This design was run with modified .lib files in place of the original ASAP7 PDK's. Gate delays, capacitances and power were changed (see the excerpt below), so these are not the results of the original ASAP7. The PDK's .lef, .gds and wire RC files are unchanged.

[src/rtl/fp_div_norm_round.sv]
// fp_div_norm_round
// Takes the raw quotient produced by a floating-point mantissa divider. It
// normalises the quotient, rounds it to nearest-even, and packs an IEEE-style
// result. Overflow saturates to infinity. Underflow flushes to a signed zero.
//
// Ports
//   clk          sole clock, rising edge
//   rst_n        synchronous active-low reset
//   in_valid     raw quotient valid (upstream holds data until in_ready)
//   in_ready     block idle and out of reset, can accept
//   in_sign      result sign
//   in_exp       signed biased exponent (EB+2 bits), leading one at in_mant[W-1]
//   in_mant      raw quotient mantissa (W = 2*MB+3 bits)
//   in_sticky    divider remainder nonzero
//   in_nan/in_inf/in_zero  special-case flags, priority nan > inf > zero
//   out_valid    result valid, held with data until out_ready
//   out_ready    downstream accepts result
//   out_fp       {sign, exponent[EB-1:0], mantissa[MB-1:0]}
//   out_ovf/out_unf/out_inexact  status for out_fp
module fp_div_norm_round #(
    parameter int EB = 8,
    parameter int MB = 23,
    localparam int N = EB + MB + 1,
    localparam int W = 2 * MB + 3
) (
    input  logic              clk,
    input  logic              rst_n,
    input  logic              in_valid,
    output logic              in_ready,
    input  logic              in_sign,
    input  logic [EB+1:0]     in_exp,
    input  logic [W-1:0]      in_mant,
    input  logic              in_sticky,
    input  logic              in_nan,
    input  logic              in_inf,
    input  logic              in_zero,
    output logic              out_valid,
    input  logic              out_ready,
    output logic [N-1:0]      out_fp,
    output logic              out_ovf,
    output logic              out_unf,
    output logic              out_inexact
);

    typedef enum logic [1:0] {
        IDLE  = 2'd0,
        NORM  = 2'd1,
        ROUND = 2'd2,
        OUT   = 2'd3
    } state_t;

    // Largest biased exponent of a finite result, plus one (all-ones = inf).
    localparam logic signed [EB+2:0] EXP_MAX = (EB+3)'((2 ** EB) - 1);

    state_t                 state_r;
    logic                   sign_r;
    logic [EB+1:0]          exp_r;
    logic [W-1:0]           mant_r;
    logic                   sticky_r;

    logic                   is_special_s;
    logic [N-1:0]           special_fp_s;
    logic [MB-1:0]          frac_s;
    logic                   guard_s;
    logic                   sticky_s;
    logic                   round_up_s;
    logic [MB:0]            sum_s;
    logic signed [EB+2:0]   exp_post_s;
    logic                   ovf_s;
    logic                   unf_s;
    logic                   inexact_s;

    // Accept only from IDLE and never while reset is asserted.
    assign in_ready = (state_r == IDLE) && rst_n;

    // Special-case result selection for the captured-in-IDLE fast path.
    always_comb begin
        is_special_s = in_nan | in_inf | in_zero | (in_mant == {W{1'b0}});
        if (in_nan) begin
            special_fp_s = {1'b0, {EB{1'b1}}, 1'b1, {(MB-1){1'b0}}};
        end else if (in_inf) begin
            special_fp_s = {in_sign, {EB{1'b1}}, {MB{1'b0}}};
        end else begin
            special_fp_s = {in_sign, {EB{1'b0}}, {MB{1'b0}}};
        end
    end

    // Round-to-nearest-even on the normalised mantissa plus range checks.
    always_comb begin
        frac_s     = mant_r[W-2 -: MB];
        guard_s    = mant_r[W-2-MB];
        sticky_s   = (|mant_r[W-3-MB:0]) | sticky_r;
        round_up_s = guard_s & (sticky_s | frac_s[0]);
        sum_s      = {1'b0, frac_s} + {{MB{1'b0}}, round_up_s};
        // One extra bit so the carry increment cannot wrap the signed exponent.
        exp_post_s = $signed({exp_r[EB+1], exp_r}) + $signed({{(EB+2){1'b0}}, sum_s[MB]});
        ovf_s      = (exp_post_s >= EXP_MAX);
        unf_s      = exp_post_s[EB+2] | (exp_post_s == {(EB+3){1'b0}});
        inexact_s  = guard_s | sticky_s;
    end

    // Control FSM, datapath registers and registered result/status outputs.
    always_ff @(posedge clk) begin
        if (!rst_n) begin
            state_r     <= IDLE;
            sign_r      <= 1'b0;
            exp_r       <= {(EB+2){1'b0}};
            mant_r      <= {W{1'b0}};
            sticky_r    <= 1'b0;
            out_valid   <= 1'b0;
            out_fp      <= {N{1'b0}};
            out_ovf     <= 1'b0;
            out_unf     <= 1'b0;
            out_inexact <= 1'b0;
        end else begin
            case (state_r)
                IDLE: begin
                    if (in_valid) begin
                        sign_r   <= in_sign;
                        exp_r    <= in_exp;
                        mant_r   <= in_mant;
                        sticky_r <= in_sticky;
                        if (is_special_s) begin
                            out_fp      <= special_fp_s;
                            out_ovf     <= 1'b0;
                            out_unf     <= 1'b0;
                            out_inexact <= 1'b0;
                            out_valid   <= 1'b1;
                            state_r     <= OUT;
                        end else begin
                            state_r <= NORM;
                        end
                    end else begin
                        state_r <= IDLE;
                    end
                end
                NORM: begin
                    // One shift per cycle; the cycle that sees the MSB set moves on.
                    if (mant_r[W-1]) begin
                        state_r <= ROUND;
                    end else begin
                        mant_r <= {mant_r[W-2:0], 1'b0};
                        exp_r  <= exp_r - {{(EB+1){1'b0}}, 1'b1};
                    end
                end
                ROUND: begin
                    if (ovf_s) begin
                        out_fp      <= {sign_r, {EB{1'b1}}, {MB{1'b0}}};
                        out_ovf     <= 1'b1;
                        out_unf     <= 1'b0;
                        out_inexact <= 1'b1;
                    end else if (unf_s) begin
                        out_fp      <= {sign_r, {EB{1'b0}}, {MB{1'b0}}};
                        out_ovf     <= 1'b0;
                        out_unf     <= 1'b1;
                        out_inexact <= inexact_s;
                    end else begin
                        // On carry-out sum_s[MB-1:0] is already zero.
                        out_fp      <= {sign_r, exp_post_s[EB-1:0], sum_s[MB-1:0]};
                        out_ovf     <= 1'b0;
                        out_unf     <= 1'b0;
                        out_inexact <= inexact_s;
                    end
                    out_valid <= 1'b1;
                    state_r   <= OUT;
                end
                OUT: begin
                    if (out_ready) begin
                        out_valid <= 1'b0;
                        state_r   <= IDLE;
                    end else begin
                        state_r <= OUT;
                    end
                end
                default: begin
                    out_valid <= 1'b0;
                    state_r   <= IDLE;
                end
            endcase
        end
    end

endmodule

[config.mk]
export PLATFORM = asap7
export DESIGN_NAME = fp_div_norm_round
export DESIGN_NICKNAME = d
export VERILOG_FILES = /design/src/rtl/fp_div_norm_round.sv
export SDC_FILE = /design/constraint.sdc
export NUM_CORES = 1
export LEC_CHECK = 0
export BC_NLDM_LIB_FILES = /design/modified/asap7sc7p5t_AO_RVT_FF_nldm_211120.lib /design/modified/asap7sc7p5t_INVBUF_RVT_FF_nldm_220122.lib /design/modified/asap7sc7p5t_OA_RVT_FF_nldm_211120.lib /design/modified/asap7sc7p5t_SIMPLE_RVT_FF_nldm_211120.lib /design/modified/asap7sc7p5t_SEQ_RVT_FF_nldm_220123.lib
export BUFFER_PORTS_ARGS = -buffer_cell BUFx2_ASAP7_75t_R
export CAP_MARGIN = 20
export CELL_PAD_IN_SITES_DETAIL_PLACEMENT = 0
export CELL_PAD_IN_SITES_GLOBAL_PLACEMENT = 1
export CORE_ASPECT_RATIO = 1.25
export CORE_MARGIN = 2
export CORE_UTILIZATION = 45
export CORNER = BC
export DETAILED_ROUTE_END_ITERATION = 6
export GPL_ROUTABILITY_DRIVEN = 0
export PLACE_DENSITY = 0.91
export SYNTH_ARGS = -nofsm -noshare
export SYNTH_HDL_FRONTEND = slang
export SYNTH_SLANG_ARGS = --single-unit
[constraint.sdc]
# times in ps, capacitances in fF
create_clock -name clk -period 260 [get_ports clk]
set_clock_uncertainty 5 [all_clocks]
set_input_delay 52 -clock clk [delete_from_list [all_inputs] [get_ports clk]]
set_output_delay 52 -clock clk [all_outputs]
set_load 2 [all_outputs]
[asap7_excerpts/config.mk]
# Some lines of asap7/config.mk
# The design's config.mk overrides what is set with ?=.
export DONT_USE_CELLS          = *x1p*_ASAP7* *xp*_ASAP7*
export DONT_USE_CELLS          += SDF* ICG*
export IO_PLACER_H             ?= M4
export IO_PLACER_V             ?= M5
export PLACE_DENSITY ?= 0.60
export MIN_ROUTING_LAYER       ?= M2
export MIN_CLK_ROUTING_LAYER   ?= M4
export MAX_ROUTING_LAYER       ?= M7
[asap7_excerpts/tech.lef]
# Some lines of asap7/lef/asap7_tech_1x_201209.lef
LAYER M2
  TYPE ROUTING ;
  DIRECTION HORIZONTAL ;
  WIDTH 0.018 ;
  PITCH 0.045 0.036 ;
END M2
LAYER M3
  TYPE ROUTING ;
  DIRECTION VERTICAL ;
  PITCH 0.036 ;
  WIDTH 0.018 ;
END M3
LAYER M4
  TYPE ROUTING ;
  DIRECTION HORIZONTAL ;
  PITCH 0.048 ;
  WIDTH 0.024 ;
END M4
LAYER M5
  TYPE ROUTING ;
  DIRECTION VERTICAL ;
  PITCH 0.048 ;
  WIDTH 0.024 ;
END M5
LAYER M6
  TYPE ROUTING ;
  DIRECTION HORIZONTAL ;
  PITCH 0.064 ;
  WIDTH 0.032 ;
END M6
LAYER M7
  TYPE ROUTING ;
  DIRECTION VERTICAL ;
  PITCH 0.064 ;
  WIDTH 0.032 ;
  TYPE ROUTING ;
  DIRECTION VERTICAL ;
END M7
# Some lines of asap7/lef/asap7sc7p5t_28_R_1x_220121a.lef
SITE asap7sc7p5t
  CLASS CORE ;
  SIZE 0.054 BY 0.270 ;
END asap7sc7p5t
[asap7_excerpts/setRC.tcl]
# Some lines of asap7/setRC.tcl
# kohm/um and fF/um, for estimates until the routed wires are extracted.
set_layer_rc -layer M2 -resistance 4.62311E-02 -capacitance 1.84542E-01
set_layer_rc -layer M3 -resistance 3.63251E-02 -capacitance 1.53955E-01
set_layer_rc -layer M4 -resistance 2.03083E-02 -capacitance 1.89434E-01
set_layer_rc -layer M5 -resistance 1.93005E-02 -capacitance 1.71593E-01
set_layer_rc -layer M6 -resistance 1.18619E-02 -capacitance 1.76146E-01
set_layer_rc -layer M7 -resistance 1.25311E-02 -capacitance 1.47030E-01
set_wire_rc -signal -resistance 3.23151E-02 -capacitance 1.73323E-01
set_wire_rc -clock -resistance 5.13971E-02 -capacitance 1.44549E-01
[asap7_excerpts/modified/cells.lib]
/* modified .lib (not the original values) */
/* Excerpt of the modified library that the flow read. Cells: for some kinds of gate, the type with
   the most total area after synthesis of run 1. It also covers part of the worst setup path after
   layout of run 1. Some of that path's arcs have their delay table, with only the index points near
   the path's slews and loads. Of an arc's conditions, only those that set its delay on the path are
   kept. The other tables are samples, cut to their first index points. All files have the units and
   conditions of the first. Other cells, attributes and tables are omitted. */
/* /design/modified/asap7sc7p5t_AO_RVT_FF_nldm_211120.lib (modified) */
library (asap7sc7p5t_AO_RVT_FF_nldm_211120) {
  delay_model : table_lookup;
  capacitive_load_unit (1,ff);
  leakage_power_unit : "1pW";
  time_unit : "1ps";
  voltage_unit : "1V";
  input_threshold_pct_fall : 50;
  input_threshold_pct_rise : 50;
  nom_voltage : 0.77;
  output_threshold_pct_fall : 50;
  output_threshold_pct_rise : 50;
  slew_lower_threshold_pct_fall : 10;
  slew_lower_threshold_pct_rise : 10;
  slew_upper_threshold_pct_fall : 90;
  slew_upper_threshold_pct_rise : 90;
  lu_table_template (delay_template_7x7_x1) {
    variable_1 : input_net_transition;
    variable_2 : total_output_net_capacitance;
  }
  power_lut_template (power_template_7x7_x1) {
    variable_1 : input_transition_time;
    variable_2 : total_output_net_capacitance;
  }
  cell (AO32x1_ASAP7_75t_R) {
    area : 0.11664;
    leakage_power () {
      value : 124.005;
    }
    pin (Y) {
      direction : output;
      function : "(A1 * A2 * A3) + (B1 * B2)";
      internal_power () {
        related_pin : "B2";
        when : "(!A1 * !A2 * !A3 * B1)";
        rise_power (power_template_7x7_x1) {
          index_1 ("5, 10");
          index_2 ("0.72, 1.44");
          values ( \
            "0.110608, 0.114632", \
            "0.10746, 0.111203" \
          );
        }
      }
    }
    pin (A1) {
      direction : input;
      capacitance : 0.74495;
    }
    pin (A2) {
      direction : input;
      capacitance : 0.629448;
    }
    pin (A3) {
      direction : input;
      capacitance : 0.69338;
    }
    pin (B1) {
      direction : input;
      capacitance : 0.651118;
    }
    pin (B2) {
      direction : input;
      capacitance : 0.593739;
    }
  }
  cell (AO32x2_ASAP7_75t_R) {
    area : 0.13122;
    pin (Y) {
      direction : output;
      function : "(A1 * A2 * A3) + (B1 * B2)";
      timing () {
        related_pin : "B1";
        timing_sense : positive_unate;
        timing_type : combinational;
        when : "(A1 * A2 * !A3 * B2)";
        cell_rise (delay_template_7x7_x1) {
          index_1 ("40, 80, 160");
          index_2 ("1.44, 2.88, 5.76");
          values ( \
            "18.5482, 20.4669, 23.5745", \
            "22.7692, 24.7621, 27.9511", \
            "28.2175, 30.36, 33.7171" \
          );
        }
      }
    }
    pin (A1) {
      direction : input;
      capacitance : 0.752975;
    }
    pin (A2) {
      direction : input;
      capacitance : 0.629189;
    }
    pin (A3) {
      direction : input;
      capacitance : 0.693068;
    }
    pin (B1) {
      direction : input;
      capacitance : 0.653061;
    }
    pin (B2) {
      direction : input;
      capacitance : 0.594466;
    }
  }
}
/* /design/modified/asap7sc7p5t_INVBUF_RVT_FF_nldm_220122.lib (modified) */
library (asap7sc7p5t_INVBUF_RVT_FF_nldm_211120) {
  lu_table_template (delay_template_7x7_x1) {
    variable_1 : input_net_transition;
    variable_2 : total_output_net_capacitance;
  }
  cell (BUFx2_ASAP7_75t_R) {
    area : 0.0729;
    leakage_power () {
      value : 113.942;
    }
    pin (Y) {
      direction : output;
      function : "A";
      timing () {
        related_pin : "A";
        timing_sense : positive_unate;
        timing_type : combinational;
        cell_rise (delay_template_7x7_x1) {
          index_1 ("5, 10");
          index_2 ("1.44, 2.88");
          values ( \
            "7.44314, 8.78456", \
            "8.3375, 9.6755" \
          );
        }
      }
    }
    pin (A) {
      direction : input;
      capacitance : 0.525108;
    }
  }
  cell (INVx1_ASAP7_75t_R) {
    area : 0.04374;
    leakage_power () {
      value : 34.8993;
    }
    pin (Y) {
      direction : output;
      function : "!A";
      timing () {
        related_pin : "A";
        timing_sense : negative_unate;
        timing_type : combinational;
        cell_rise (delay_template_7x7_x1) {
          index_1 ("5, 10, 20");
          index_2 ("0.72, 1.44");
          values ( \
            "4.11845, 5.68443", \
            "5.29046, 7.01793", \
            "6.94907, 9.24368" \
          );
        }
      }
    }
    pin (A) {
      direction : input;
      capacitance : 0.711065;
    }
  }
}
/* /design/modified/asap7sc7p5t_OA_RVT_FF_nldm_211120.lib (modified) */
library (asap7sc7p5t_OA_RVT_FF_nldm_211120) {
  lu_table_template (delay_template_7x7_x1) {
    variable_1 : input_net_transition;
    variable_2 : total_output_net_capacitance;
  }
  cell (OA21x2_ASAP7_75t_R) {
    area : 0.10206;
    leakage_power () {
      value : 120.761;
    }
    pin (Y) {
      direction : output;
      function : "(A1 * B) + (A2 * B)";
    }
    pin (A1) {
      direction : input;
      capacitance : 0.785313;
    }
    pin (A2) {
      direction : input;
      capacitance : 0.823582;
    }
    pin (B) {
      direction : input;
      capacitance : 0.808128;
    }
  }
  cell (OAI22x1_ASAP7_75t_R) {
    area : 0.1458;
    pin (Y) {
      direction : output;
      function : "(!A1 * !A2) + (!B1 * !B2)";
      timing () {
        related_pin : "A2";
        timing_sense : negative_unate;
        timing_type : combinational;
        when : "(!A1 * B1 * !B2)";
        cell_rise (delay_template_7x7_x1) {
          index_1 ("10, 20, 40");
          index_2 ("1.44, 2.88, 5.76");
          values ( \
            "9.10661, 12.3354, 18.6902", \
            "11.4544, 14.9652, 21.2377", \
            "14.7356, 19.2788, 26.5303" \
          );
        }
      }
    }
    pin (A1) {
      direction : input;
      capacitance : 1.521;
    }
    pin (A2) {
      direction : input;
      capacitance : 1.69569;
    }
    pin (B1) {
      direction : input;
      capacitance : 1.40258;
    }
    pin (B2) {
      direction : input;
      capacitance : 1.58656;
    }
  }
}
/* /design/modified/asap7sc7p5t_SIMPLE_RVT_FF_nldm_211120.lib (modified) */
library (asap7sc7p5t_SIMPLE_RVT_FF_nldm_250407) {
  lu_table_template (delay_template_7x7) {
    variable_1 : input_net_transition;
    variable_2 : total_output_net_capacitance;
  }
  power_lut_template (power_template_7x7) {
    variable_1 : input_transition_time;
    variable_2 : total_output_net_capacitance;
  }
  cell (AND2x2_ASAP7_75t_R) {
    area : 0.08748;
    cell_leakage_power : 109.667;
    leakage_power () {
      value : 109.667;
    }
    pin (Y) {
      direction : output;
      function : "(A * B)";
      internal_power () {
        related_pin : "B";
        rise_power (power_template_7x7) {
          index_1 ("5, 10");
          index_2 ("1.44, 2.88");
          values ( \
            "0.479303, 0.495309", \
            "0.472056, 0.486046" \
          );
        }
      }
    }
    pin (A) {
      direction : input;
      capacitance : 0.723875;
    }
    pin (B) {
      direction : input;
      capacitance : 0.738574;
    }
  }
  cell (AND3x2_ASAP7_75t_R) {
    area : 0.10206;
    pin (Y) {
      direction : output;
      function : "(A * B * C)";
      timing () {
        related_pin : "B";
        timing_sense : positive_unate;
        timing_type : combinational;
        cell_rise (delay_template_7x7) {
          index_1 ("10, 20, 40, 80");
          index_2 ("5.76, 11.52, 23.04");
          values ( \
            "29.5392, 38.0546, 53.8393", \
            "31.549, 40.0622, 55.8519", \
            "35.0504, 43.6396, 59.4886", \
            "40.1179, 48.7685, 64.7621" \
          );
        }
      }
    }
    pin (A) {
      direction : input;
      capacitance : 0.837281;
    }
    pin (B) {
      direction : input;
      capacitance : 0.783789;
    }
    pin (C) {
      direction : input;
      capacitance : 0.826263;
    }
  }
  cell (NAND2x1_ASAP7_75t_R) {
    area : 0.08748;
    cell_leakage_power : 108.804;
    leakage_power () {
      value : 108.804;
    }
    pin (Y) {
      direction : output;
      function : "(!A) + (!B)";
      timing () {
        related_pin : "A";
        timing_sense : negative_unate;
        timing_type : combinational;
        cell_rise (delay_template_7x7) {
          index_1 ("5, 10");
          index_2 ("0.72, 1.44");
          values ( \
            "6.7468, 8.48876", \
            "8.17276, 9.92513" \
          );
        }
      }
    }
    pin (A) {
      direction : input;
      capacitance : 1.01424;
    }
    pin (B) {
      direction : input;
      capacitance : 1.01572;
    }
  }
  cell (NOR2x1_ASAP7_75t_R) {
    area : 0.08748;
    cell_leakage_power : 62.8459;
    leakage_power () {
      value : 62.8459;
    }
    pin (Y) {
      direction : output;
      function : "(!A * !B)";
      timing () {
        related_pin : "A";
        timing_sense : negative_unate;
        timing_type : combinational;
        cell_rise (delay_template_7x7) {
          index_1 ("5, 10, 20");
          index_2 ("0.72, 1.44, 2.88");
          values ( \
            "5.76612, 7.3715, 10.5114", \
            "6.80184, 8.45846, 11.6141", \
            "8.13618, 10.1113, 13.6177" \
          );
        }
      }
    }
    pin (A) {
      direction : input;
      capacitance : 1.23107;
    }
    pin (B) {
      direction : input;
      capacitance : 1.24773;
    }
  }
  cell (OR4x1_ASAP7_75t_R) {
    area : 0.10206;
    cell_leakage_power : 75.1191;
    leakage_power () {
      value : 75.1191;
    }
    pin (Y) {
      direction : output;
      function : "(A) + (B) + (C) + (D)";
      timing () {
        related_pin : "B";
        timing_sense : positive_unate;
        timing_type : combinational;
        cell_fall (delay_template_7x7) {
          index_1 ("10, 20, 40, 80");
          index_2 ("0.72, 1.44, 2.88, 5.76, 11.52");
          values ( \
            "18.5144, 20.671, 24.1967, 30.1367, 40.7259", \
            "20.1197, 22.2709, 25.7983, 31.7443, 42.3387", \
            "23.0071, 25.242, 28.8228, 34.8493, 45.4631", \
            "27.5665, 29.8468, 33.517, 39.6658, 50.5019" \
          );
        }
      }
    }
    pin (A) {
      direction : input;
      capacitance : 0.643791;
    }
    pin (B) {
      direction : input;
      capacitance : 0.601372;
    }
    pin (C) {
      direction : input;
      capacitance : 0.600087;
    }
    pin (D) {
      direction : input;
      capacitance : 0.617834;
    }
  }
  cell (OR4x2_ASAP7_75t_R) {
    area : 0.11664;
    pin (Y) {
      direction : output;
      function : "(A) + (B) + (C) + (D)";
      timing () {
        related_pin : "D";
        timing_sense : positive_unate;
        timing_type : combinational;
        cell_fall (delay_template_7x7) {
          index_1 ("10, 20, 40");
          index_2 ("5.76, 11.52");
          values ( \
            "30.6971, 37.1371", \
            "31.7985, 38.2434", \
            "33.7771, 40.2323" \
          );
        }
      }
    }
    pin (A) {
      direction : input;
      capacitance : 0.643814;
    }
    pin (B) {
      direction : input;
      capacitance : 0.601691;
    }
    pin (C) {
      direction : input;
      capacitance : 0.599449;
    }
    pin (D) {
      direction : input;
      capacitance : 0.617121;
    }
  }
  cell (XNOR2x2_ASAP7_75t_R) {
    area : 0.16038;
    cell_leakage_power : 294.837;
    leakage_power () {
      value : 294.837;
    }
    pin (Y) {
      direction : output;
      function : "(A * B) + (!A * !B)";
      timing () {
        related_pin : "A";
        timing_sense : non_unate;
        timing_type : combinational;
        cell_rise (delay_template_7x7) {
          index_1 ("5, 10");
          index_2 ("1.44, 2.88");
          values ( \
            "17.4177, 19.3223", \
            "18.3882, 20.2973" \
          );
        }
      }
    }
    pin (A) {
      direction : input;
      capacitance : 1.3528;
    }
    pin (B) {
      direction : input;
      capacitance : 1.26792;
    }
  }
}
/* /design/modified/asap7sc7p5t_SEQ_RVT_FF_nldm_220123.lib (modified) */
library (asap7sc7p5t_SEQ_RVT_FF_nldm_220123) {
  lu_table_template (delay_template_7x7) {
    variable_1 : input_net_transition;
    variable_2 : total_output_net_capacitance;
  }
  power_lut_template (passive_power_template_7x1) {
    variable_1 : input_transition_time;
  }
  cell (DFFHQNx1_ASAP7_75t_R) {
    area : 0.2916;
    leakage_power () {
      value : 153.712;
    }
    pin (QN) {
      direction : output;
      function : "IQN";
      timing () {
        related_pin : "CLK";
        timing_sense : non_unate;
        timing_type : rising_edge;
        cell_fall (delay_template_7x7) {
          index_1 ("5, 10, 20");
          index_2 ("1.44, 2.88, 5.76");
          values ( \
            "22.905, 26.6019, 32.2723", \
            "23.8829, 27.5808, 33.2506", \
            "25.6212, 29.3151, 34.9868" \
          );
        }
      }
    }
    pin (CLK) {
      direction : input;
      capacitance : 0.699493;
      internal_power () {
        when : "(!D * !QN)";
        fall_power (passive_power_template_7x1) {
          index_1 ("5, 10, 20");
          values ( \
            "0.627747, 0.62268, 0.61817" \
          );
        }
      }
    }
    pin (D) {
      direction : input;
      capacitance : 0.832609;
    }
    ff (IQN,IQNN) {
      clocked_on : "CLK";
      next_state : "!D";
    }
  }
}
Results with the modified .lib:
**Word level (Yosys, flattened, before mapping)**

Cells that the tools add are included.

- Register bits after elaboration: 99
- Input bits: 68
- Output and inout bits: 37
- Word-level logic and storage cells: 75

- $add $sub $neg: 3
- Order comparisons: 1
- Equality and inequality tests: 8
- Muxes and demuxes: 31
- Bitwise gates (word level): 8
- Reductions and logical operators: 13

Operators by type and width:

| kind | number |
|---|---|
| 49-bit 2-to-1 mux | 2 |
| 49-bit case mux with 2 select lines | 1 |
| 32-bit 2-to-1 mux | 3 |
| 31-bit 2-to-1 mux | 3 |
| 32-bit case mux with 2 select lines | 1 |
| 49-bit zero test | 1 |
| 23-bit by 1-bit adder with 24-bit output | 1 |
| 24-bit OR reduction | 1 |
| 10-bit 2-to-1 mux | 2 |
| 10-bit case mux with 2 select lines | 1 |
| 10-bit by 2-bit adder with 11-bit output | 1 |
| 11-bit by 9-bit >= comparator with 1-bit output, second input constant | 1 |
| 11-bit zero test | 1 |
| 2-bit inequality test, second input constant | 5 |
| 10-bit by 1-bit subtractor with 10-bit output, second input constant | 1 |
| 1-bit 2-to-1 mux | 9 |
| 2-bit 2-to-1 mux | 4 |
| 2-bit case mux with 4 select lines | 1 |
| 1-bit bitwise OR | 7 |
| 1-bit case mux with 2 select lines | 3 |
| 3-bit AND reduction | 2 |
| 2-bit == test, second input constant | 2 |
| 2-bit AND reduction | 2 |
| 4-bit AND reduction | 1 |
| 7 further kinds | 8 |

**Depth between registers and ports, before layout**

Gate-level depths: netlist of run 1.

- Depth after elaboration: 11
- Depth in mapped cells: 10
- Depth with buffers taken out: 7

**Worst setup path after synthesis of run 1**

OpenSTA, ideal clock, no wires.

- Path kind: register to register
- From: register mant_r[24]
- To: register out_fp[0]
- Setup time: 9.6 ps
- Arrival time: 203.8 ps
- Data required time: 245.4 ps
- Slack: 41.6 ps
- Stages on the path, launching flop included: 11
- Path buffers: 3
- Clock period less this slack: 218.4 ps
- Cells stage by stage: DFFHQNx1 -> OR5x2 -> OR3x1 -> BUFx6f -> OR4x2 -> BUFx6f -> OA211x2 -> OAI22x1 -> AND3x2 -> BUFx6f -> AO32x2

- Word-level cells in the longest chain between the ends: 8
- Elaborated cells between the ends (all ways): 9
- Classes of those cells: add/sub (2); order compare (1); mux (3); bitwise (2); reduce/logical (1)

RTL lines:

| item | line | text |
|---|---|---|
| start, declared | 58 | `logic [W-1:0] mant_r;` |
| start signal, assigned | 108 | `mant_r <= {W{1'b0}};` |
| start signal, assigned | 121 | `mant_r <= in_mant;` |
| start signal, assigned | 142 | `mant_r <= {mant_r[W-2:0], 1'b0};` |
| 1-bit AND * | 93 | `round_up_s = guard_s & (sticky_s \| frac_s[0]);` |
| 23-bit by 1-bit adder with 24-bit output * | 94 | `sum_s = {1'b0, frac_s} + {{MB{1'b0}}, round_up_s};` |
| parallel branches: the longest is 4 deep, another holds 10-bit by 2-bit adder with 11-bit output | n/a |  |
| 31-bit 2-to-1 mux * | 147 | `if (ovf_s) begin` |
| 32-bit case mux with 2 select lines * | 116 | `case (state_r)` |
| end signal, assigned | 148 | `out_fp <= {sign_r, {EB{1'b1}}, {MB{1'b0}}};` |
| end signal, assigned | 153 | `out_fp <= {sign_r, {EB{1'b0}}, {MB{1'b0}}};` |
| end signal, assigned | 159 | `out_fp <= {sign_r, exp_post_s[EB-1:0], sum_s[MB-1:0]};` |
| end, declared | 39 | `output logic [N-1:0] out_fp,` |

Mark *: on every way between the ends.
A chain may end at the register's enable or synchronous reset.

**Worst setup path after layout of run 1**

- From: register mant_r[39]
- To: register out_fp[0]

- Word-level cells in the longest chain between the ends: 7
- Elaborated cells between the ends (all ways): 8
- Classes of those cells: add/sub (2); order compare (1); mux (3); bitwise (1); reduce/logical (1)

RTL lines:

| item | line | text |
|---|---|---|
| 23-bit by 1-bit adder with 24-bit output * | 94 |  |
| 10-bit by 2-bit adder with 11-bit output * | 96 | `exp_post_s = $signed({exp_r[EB+1], exp_r}) + $signed({{(EB+2){1'b0}}, sum_s[MB]});` |
| parallel branches: the longest is 3 deep, another holds 11-bit by 9-bit >= comparator with 1-bit output | n/a |  |
| 31-bit 2-to-1 mux * | 147 |  |
| 32-bit case mux with 2 select lines * | 116 |  |

Marked as above.

**Cells and area after synthesis of run 1, for the excerpt's cell types**

Instances and area:

| cell type | number | total area (µm²) |
|---|---|---|
| DFFHQNx1 | 99 | 28.868 |
| AO32x1 | 55 | 6.415 |
| AND2x2 | 72 | 6.299 |
| INVx1 | 98 | 4.287 |
| BUFx2 | 40 | 2.916 |
| AO32x2 | 20 | 2.624 |
| XNOR2x2 | 15 | 2.406 |
| OA21x2 | 21 | 2.143 |
| OR4x1 | 16 | 1.633 |
| NOR2x1 | 10 | 0.875 |
| NAND2x1 | 7 | 0.612 |
| OAI22x1 | 4 | 0.583 |
| OR4x2 | 3 | 0.350 |
| AND3x2 | 1 | 0.102 |
| other types (26) | 190 | 19.873 |
| total | 651 | 79.986 |

**Worst setup path after layout of run 1, arc by arc**

With extracted wires. A load is pins plus wire; the timer also models wire resistance, so a delay can differ from the table's value at that load.

- Path kind: register to register
- Clock arrival at the launching flip-flop: 29.3 ps

Arcs:

| cell type | timing arc | transitions | input wire delay (ps) | input transition (ps) | output load (fF) | cell delay (ps) | output arrival (ps) |
|---|---|---|---|---|---|---|---|
| DFFHQNx1 | CLK to QN | rise to fall | 0.0 | 17.2 | 4.01 | 30.9 | 60.2 |
| OR4x1 | B to Y | fall to fall | 0.2 | 20.1 | 2.74 | 25.4 | 85.8 |
| OR4x1 | B to Y | fall to fall | 0.1 | 15.4 | 3.49 | 26.1 | 112.0 |
| OR4x2 | D to Y | fall to fall | 0.4 | 18.6 | 9.19 | 34.7 | 147.1 |
| OA211x2 | A1 to Y | fall to fall | 1.3 | 26.3 | 1.79 | 23.1 | 171.5 |
| OAI22x1 | A2 to Y | fall to rise | 0.1 | 10.3 | 3.74 | 14.2 | 185.8 |
| AND3x2 | B to Y | rise to rise | 0.3 | 26.1 | 17.91 | 46.5 | 232.5 |
| AO32x2 | B1 to Y | rise to rise | 7.5 | 68.5 | 0.92 | 20.8 | 260.9 |

- Arrival time: 261.0 ps
- Data required time: 279.2 ps
- Slack: 18.2 ps

Results with the modified .lib:
==> results of run 1 <==
-- layout make-up --
cell class	count	area, um^2
Tap cell	108	3.15
Clock buffer	9	0.919
Multi-Input combinational cell	399	42.0
Inverter	98	4.29
Clock inverter	7	1.63
Sequential cell	99	28.9
Timing Repair Buffer	118	8.81
Fill cell	886	82.7
-- layout by cell type, fill, tap and decap left out, drive strengths merged, types with 15 or more instances in the layout --
cell type / count
XNOR2: 15
OR4: 19
OA21: 21
AND2: 73
INV: 101
AO32: 75
OAI21: 18
BUF: 127
OR3: 20
DFFHQN: 99
AO21: 66
AND3: 16
-- per-layer routing --
metal	vias to the layer above	track usage
M6	0	0
M3	521	0.157
M1	2463	-
M4	83	0.0238
M7	-	0
M2	3312	0.156
M5	0	0.0277
-- state kept, by name (all words and copies together) (netlist names) --
| name | flops |
|---|---|
| out_inexact | 1 |
| out_unf | 1 |
| state_r | 2 |
| sign_r | 1 |
| exp_r | 10 |
| mant_r | 49 |
| out_fp | 32 |
| sticky_r | 1 |
| out_valid | 1 |
| out_ovf | 1 |
-- worst min-delay path by stage --
stage | startpoint | end | depth (start not counted)
floorplan | out_fp[31] | out_fp[31] | 1
global placement | out_fp[31] | out_fp[31] | 1
detailed placement | out_fp[31] | out_fp[31] | 1
CTS | out_fp[31] | out_fp[31] | 1
global route | out_fp[31] | out_fp[31] | 1
finish | out_fp[31] | out_fp[31] | 1
-- critical path: stages (launching register included) --
cell                  delay [ps]
DFFHQNx1_ASAP7_75t_R          31
OR4x1_ASAP7_75t_R             25
OR4x1_ASAP7_75t_R             26
OR4x2_ASAP7_75t_R             35
OA211x2_ASAP7_75t_R           23
OAI22x1_ASAP7_75t_R           14
AND3x2_ASAP7_75t_R            46
AO32x2_ASAP7_75t_R            21
-- kinds of logic (layout without fill, tap and decap cells) --
family | count (synthesis) | after routing | share of synthesized area
XOR/XNOR | 17 | 17 | 0.0341
AO/OA/AOI/OAI | 215 | 215 | 0.295
flip-flops | 99 | 99 | 0.361
AND/OR/NAND/NOR | 167 | 167 | 0.196
buffers and inverters | 153 | 232 | 0.113
-- stage by stage --
step / cells / utilization
floorplan: 651 / -
global placement: 822 / 0.505
detailed placement: 822 / 0.505
CTS: 838 / 0.520
global route: 838 / 0.520
finish: 838 / 0.520
-- power groups by stage --
stage / Sequential, mW / Clock (mW) / Combinational, mW
2_1_floorplan: 0.653 / 0 / 0.619
3_3_place_gp: 0.679 / 0 / 0.654
3_5_place_dp: 0.681 / 0 / 0.662
4_1_cts: 0.663 / 0.362 / 0.664
5_1_grt: 0.668 / 0.377 / 0.695
6_report: 0.663 / 0.360 / 0.668
==> impl_metrics.ini, run 1 <==
[synthesis]
synth.net_count = 719
netlist.top_cell.by_area = DFFHQNx1_ASAP7_75t_R
netlist-cell-type-count = 40
synth.cell_area_um2 = 80.0
number_of_synthesized_register_bits = 99
ys_warn_count = 1
syn_avg_cell_area_um2 = 0.123
ys_top_cells_by_area = DFFHQNx1_ASAP7_75t_R, AO32x1_ASAP7_75t_R, AND2x2_ASAP7_75t_R, AO21x1_ASAP7_75t_R, INVx1_ASAP7_75t_R
post-synth-top-count-cell = DFFHQNx1_ASAP7_75t_R
sequential_share_of_the_synthesized_area = 0.361
ys_async_sr_fraction = 0
yosysTopAreaCellShare = 0.361
ys.flop_type = DFFHQNx1_ASAP7_75t_R
post_synth_most_frequent_cells = DFFHQNx1_ASAP7_75t_R, INVx1_ASAP7_75t_R, AND2x2_ASAP7_75t_R
synthCells = 651

[power_and_ir_drop]
power_switching_uw = 758
total_power_mw = 1.69
power.sequential.fraction = 0.392
power.switching_fraction = 0.448
power_leakage_nw = 69.1
power.ir.vdd_worst_mv = 4.57
share_comb_of_total_power = 0.395
cellInternalPower_uw = 933
power.density_cell_area_mw_per_mm2 = 18800
clkPwrFrac = 0.213

[cells_and_area]
final_cell_area_um2 = 89.7
area_growth_syn_to_layout_pct = 12.2
finalNetCount = 793
antenna_cells = 0
final_layout_size_suffix_gt1_frac = 0.401

[drt]
detail_route.drc_violations = 0
wl_mm = 1.89
detailedRoute.firstPassIterationCount = 4
drt.antenna.violating_nets = 0
route.top_layer_used = M5
routed-wl-m3_um = 955
drt-m2-wl_um = 626
avgRoutedWirePerCell_um = 2.26
vias = 6379
drt_first_iter_violations = 314
m4_wirelength_um = 227
vias_per_cell = 7.61

[sta]
rsz0062_at_grt = no
period_needed_ps = 242
final-setup-viol-count = 0
final_min_period_over_clock_period = 0.930
max_freq_mhz = 4140
maxSlewHeadroom = 0.745
holdWs_ps = 21.5
final_report_hold_violation_count = 0
fin_setup_tns_ps = 0
finalWorstSetupSlack_ps = 18.2
worst_slew_pin_slew_ps = 81.5
maxSlewViolCount = 0

[setup_path]
path_class = reg -> reg
end_kind = flip-flop
critical_path.max_fanout = 21
reg2reg_depth = 7
launching_instance_or_port_of_the_critical_path = mant_r[39]
timing.critical_path.required_ps = 279
startpoint_class_of_the_critical_path = flip-flop
worstReg2RegEnd = out_fp[0]
reg2reg_setup_slack_ps = 18
regToRegStartpoint = mant_r[39]
worst_ep_arrival_time_ps = 261
worstSetupEndpoint = out_fp[0]

[global_route]
grt_usage = 0.0750
maximum_number_of_pins_on_one_net_before_global_route_repair = 57
first_global_vias = 5932
overflow = 0
global_route_wire_length_before_repair_mm = 2.95

[status]
run_status = complete, no violations

[cts]
numClockSinks = 99
root_buffer = BUFx4_ASAP7_75t_R
clock_tree_from_tritoncts = done
post-cts-setup-buffers = 0
cts_max_path_buffers = 2
worst_skew_pair.late_latency_ps = 30
numCtsBuffers = 9
h-tree-depth = 3
hold_buffers = 0
path_clk_slew_ps = 17
postCtsResizedCells = 0

[floorplan]
coreArea_um2 = 172
io_pins = 105
floorplan.rows = 54
fp.dieH_um = 18.9
initial_core_util = 0.464
die-width_um = 15.9
dieArea_um2 = 301

[placement]
placed_area_um2 = 87.2
port-buffer-count = 104
place_hpwl_mm = 1.46
pre_cts_ws_ps = 21.5

[flow_run]
cap_viol_max_count = 0

[hold_path]
worst_hold_path_type = reg -> reg
Note: power is estimated with default switching activity, not from simulation.
==> inputs of run 2 (changes only) <==
Settings changed: CORE_UTILIZATION 45 to 48, PLACE_DENSITY 0.91 to 0.95, SLEW_MARGIN set to 20.
Clock period 260 ps to 280 ps, I/O delays scaled along.
Results with the modified .lib:
==> impl_metrics.ini, run 2 (synthesis results as in run 1) <==
[status]
run_status = complete, no violations

[floorplan]
fp.dieH_um = 18.4
die-width_um = 15.5
coreArea_um2 = 161
io_pins = 105
dieArea_um2 = 287
initial_core_util = 0.498
floorplan.rows = 52

[setup_path]
reg2reg_setup_slack_ps = 35
end_kind = flip-flop
path_class = reg -> reg
timing.critical_path.slowest_stage_cell = AND3x2_ASAP7_75t_R
crit_path_max_incr_delay_ps = 46
critical_path.cell_chain = OR5x2 -> OR3x1 -> OR4x2 -> OA211x2 -> OAI22x1 -> AND3x2 -> AO32x2
critical_path.max_fanout = 21
timing.critical_path.required_ps = 299
worst_ep_arrival_time_ps = 264
startpoint_class_of_the_critical_path = flip-flop

[sta]
max_freq_mhz = 4090
finalWorstSetupSlack_ps = 35.2
fin_setup_tns_ps = 0
final_report_hold_violation_count = 0
rsz0062_at_grt = no
worst_slew_pin_slew_ps = 106
period_needed_ps = 245
maxSlewHeadroom = 0.668
final_min_period_over_clock_period = 0.874
maxSlewViolCount = 0
final-setup-viol-count = 0

[cts]
path_clk_slew_ps = 16
postCtsResizedCells = 0
post-cts-setup-buffers = 0
worst_skew_pair.late_latency_ps = 30
numCtsBuffers = 9
root_buffer = BUFx4_ASAP7_75t_R
cts_max_path_buffers = 2
h-tree-depth = 3
numClockSinks = 99
hold_buffers = 0
clock_tree_from_tritoncts = done

[cells_and_area]
largest_register_ff_count = 49
finalNetCount = 788
n_fill_cell = 845
finish.utilization = 0.552
largest-register = mant_r
mostFrequentLayoutCell = BUFx2_ASAP7_75t_R
area_growth_syn_to_layout_pct = 10.8
layout_common_cells = BUFx2_ASAP7_75t_R, DFFHQNx1_ASAP7_75t_R, INVx1_ASAP7_75t_R, AND2x2_ASAP7_75t_R, AO21x1_ASAP7_75t_R
final_layout_size_suffix_gt1_frac = 0.396
antenna_cells = 0
largest_registers = mant_r x49, out_fp x32, exp_r x10

[drt]
vias = 6366
avgRoutedWirePerCell_um = 2.24
drt-m2-wl_um = 666
routed-wl-m3_um = 872
m4_wirelength_um = 222
route.top_layer_used = M5
drt.antenna.violating_nets = 0
vias_per_cell = 7.69
detailedRoute.firstPassIterationCount = 4
detail_route.drc_violations = 0
drt_first_iter_violations = 238
wl_mm = 1.85

[global_route]
grt_usage = 0.0759
first_global_vias = 5746
maximum_number_of_pins_on_one_net_before_global_route_repair = 54
global_route_wire_length_before_repair_mm = 2.87
overflow = 0

[flow_run]
cap_viol_max_count = 0

[placement]
place_hpwl_mm = 1.44
pre_cts_ws_ps = 36.7
port-buffer-count = 104

[power_and_ir_drop]
power.density_cell_area_mw_per_mm2 = 17300
power.ir.vdd_worst_mv = 4.56
power_leakage_nw = 68.3

[hold_path]
worst_hold_path_type = reg -> reg
==> run 2: changes by cell type in the layout (fill, tap and decap cells not counted) <==
cell / previous run / this run
BUFx3_ASAP7_75t_R: 14 / 7
BUFx6f_ASAP7_75t_R: 0 / 2
CKINVDCx11_ASAP7_75t_R: 1 / 0
CKINVDCx8_ASAP7_75t_R: 1 / 0
INVx4_ASAP7_75t_R: 1 / 3
INVx5_ASAP7_75t_R: 2 / 1
==> run 2: worst max-delay path: cells and delay by family (launching register included) <==
family / cells / cell delay (ps)
AOI/OAI and AO/OA: 3 / 59
and+or+nand+nor: 4 / 137
DFF: 1 / 32
==> run 2: final cells by class <==
cell class                 count  area, um^2  area share
inverter                      98        4.29      0.0484
sequential                    99        28.9       0.326
clock inverter                 6        1.01      0.0113
multi-input combinational    399        42.0       0.474
clock buffer                   9       0.919      0.0104
timing repair buffer         113        8.49      0.0957
tap                          104        3.03      0.0342
==> run 2: layer usage <==
metal  track usage  up-vias
M3           0.150      496
M4          0.0248       83
M2           0.167     3335
M5          0.0291        0
M7               0        -
M6               0        0
M1               -     2452
==> run 2: worst paths after layout <==
path                                 start  cells past startpoint          to
worst max-delay path            mant_r[24]                      7  out_fp[10]
worst min-delay path            out_fp[31]                      1  out_fp[31]
worst max register to register  mant_r[24]                      7  out_fp[10]
worst min register to register  out_fp[31]                      1  out_fp[31]
==> run 2: stage by stage <==
step / std cells / hold slack [ps] / area (um^2) / power [mW]
6_report: 828 / 21.4 / 88.6 / 1.54
3_5_place_dp: 813 / 21.2 / 86.7 / 1.24
2_1_floorplan: 651 / 20.2 / 80.0 / 1.18
5_1_grt: 828 / 23.1 / 88.6 / 1.58
3_3_place_gp: 813 / 20.9 / 86.7 / 1.24
4_1_cts: 828 / 21.3 / 88.6 / 1.53
==> run 2: report_power, final <==
part           internal, mW  total, mW  switching (mW)
combinational         0.243      0.601           0.358
sequential            0.551      0.633          0.0821
clock                0.0675      0.303           0.235
total                 0.861       1.54           0.676
==> inputs of run 3 (changes only) <==
Settings changed: CORE_UTILIZATION 48 to 40, PLACE_DENSITY 0.95 to 0.83.
Results with the modified .lib:
==> impl_metrics.ini, run 3 (synthesis results as in run 1) <==
[sta]
period_needed_ps = 248
max_freq_mhz = 4040
finalWorstSetupSlack_ps = 32.4
maxSlewHeadroom = 0.666
holdWs_ps = 21.6
final-setup-viol-count = 0
final_report_hold_violation_count = 0
rsz0062_at_grt = no
final_min_period_over_clock_period = 0.884
maxSlewViolCount = 0
fin_setup_tns_ps = 0
worst_slew_pin_slew_ps = 107

[cells_and_area]
antenna_cells = 0
stdcell_count = 838
area_growth_syn_to_layout_pct = 12.5
mostFrequentLayoutCell = BUFx2_ASAP7_75t_R
largest_registers = mant_r x49, out_fp x32, exp_r x10
largest-register = mant_r
finalNetCount = 787
largest_register_ff_count = 49
layout_common_cells = BUFx2_ASAP7_75t_R, DFFHQNx1_ASAP7_75t_R, INVx1_ASAP7_75t_R, AND2x2_ASAP7_75t_R, AO21x1_ASAP7_75t_R
n_fill_cell = 994
final_layout_size_suffix_gt1_frac = 0.396

[global_route]
first_global_vias = 5775
grt_usage = 0.0681
global_route_wire_length_before_repair_mm = 2.93
maximum_number_of_pins_on_one_net_before_global_route_repair = 57
overflow = 0

[cts]
numClockSinks = 99
cts_max_path_buffers = 2
worst_skew_pair.late_latency_ps = 30
path_clk_slew_ps = 18
h-tree-depth = 3
numCtsBuffers = 9
postCtsResizedCells = 0
clock_tree_from_tritoncts = done
root_buffer = BUFx4_ASAP7_75t_R
post-cts-setup-buffers = 0
hold_buffers = 0

[floorplan]
dieArea_um2 = 330
floorplan.rows = 57
initial_core_util = 0.413
coreArea_um2 = 194
die-width_um = 16.6
io_pins = 105
fp.dieH_um = 19.8

[drt]
vias_per_cell = 7.41
detail_route.drc_violations = 0
vias = 6212
avgRoutedWirePerCell_um = 2.27
detailedRoute.firstPassIterationCount = 4
wl_mm = 1.90
drt.antenna.violating_nets = 0
drt_first_iter_violations = 206

[hold_path]
worst_hold_path_type = reg -> reg

[power_and_ir_drop]
power.ir.vdd_worst_mv = 3.76
power_leakage_nw = 68.6
power.density_cell_area_mw_per_mm2 = 17600
total_power_mw = 1.58

[setup_path]
timing.critical_path.required_ps = 300
critPathTopFamily = simple AND/OR/NAND/NOR gates
timing.critical_path.mode_cell = OR4x1_ASAP7_75t_R
timing.critical_path.slowest_stage_cell = AND3x2_ASAP7_75t_R
startpoint_class_of_the_critical_path = flip-flop
crit_path_max_incr_delay_ps = 47
critical_path.cell_chain = OR4x1 -> OR4x1 -> OR4x2 -> OA211x2 -> OAI22x1 -> AND3x2 -> AO32x2
path_class = reg -> reg
worstPathBufferInverterCount = 0
critical_path.max_fanout = 21
worst_ep_arrival_time_ps = 268
end_kind = flip-flop

[status]
run_status = complete, no violations

[flow_run]
cap_viol_max_count = 0

[placement]
port-buffer-count = 104
place_hpwl_mm = 1.46
dp.cells = 822
pre_cts_ws_ps = 32.8
-- run 3: layer usage --
metal | vias to the layer above | routed length (um) | GRT usage
M2 | 3306 | 689 | 0.141
M5 | 0 | 99 | 0.0284
M7 | - | 0 | 0
M6 | 0 | 0 | 0
M4 | 71 | 177 | 0.0216
M3 | 384 | 932 | 0.141
M1 | 2451 | - | -
-- run 3: final timing paths --
path | start | end | slack [ps] | cells after the start
setup / recovery | mant_r[39] | out_fp[1] | 32 | 7
hold / removal | out_fp[31] | out_fp[31] | 22 | 1
setup reg to reg | mant_r[39] | out_fp[1] | 32 | 7
hold reg to reg | out_fp[31] | out_fp[31] | 22 | 1
-- run 3: power breakdown --
part	internal, mW	total, mW	switching (mW)
combinational	0.241	0.608	0.366
clock	0.0753	0.352	0.277
sequential	0.550	0.623	0.0736
total	0.866	1.58	0.717
-- run 3: cell type report --
| class | instances | area [um^2] | area share |
|---|---|---|---|
| Sequential cell | 99 | 28.9 | 0.321 |
| Timing Repair Buffer | 112 | 8.40 | 0.0933 |
| Tap cell | 114 | 3.32 | 0.0369 |
| Clock inverter | 7 | 2.14 | 0.0238 |
| Inverter | 98 | 4.29 | 0.0476 |
| Multi-Input combinational cell | 399 | 42.0 | 0.467 |
| Clock buffer | 9 | 0.919 | 0.0102 |
-- run 3: through the flow --
stage,cell area (um^2),utilization
detailed placement,86.9,0.449
global placement,86.9,0.449
finish,90.0,0.465
global route,90.0,0.465
CTS,90.0,0.465
floorplan,80.0,-
-- run 3: worst register-to-register path, delay by kind of cell, from the launching register on --
kind / cells / stage delay, ps
flip-flops: 1 / 32
AND/OR/NAND/NOR: 4 / 140
AO/OA/AOI/OAI: 3 / 67
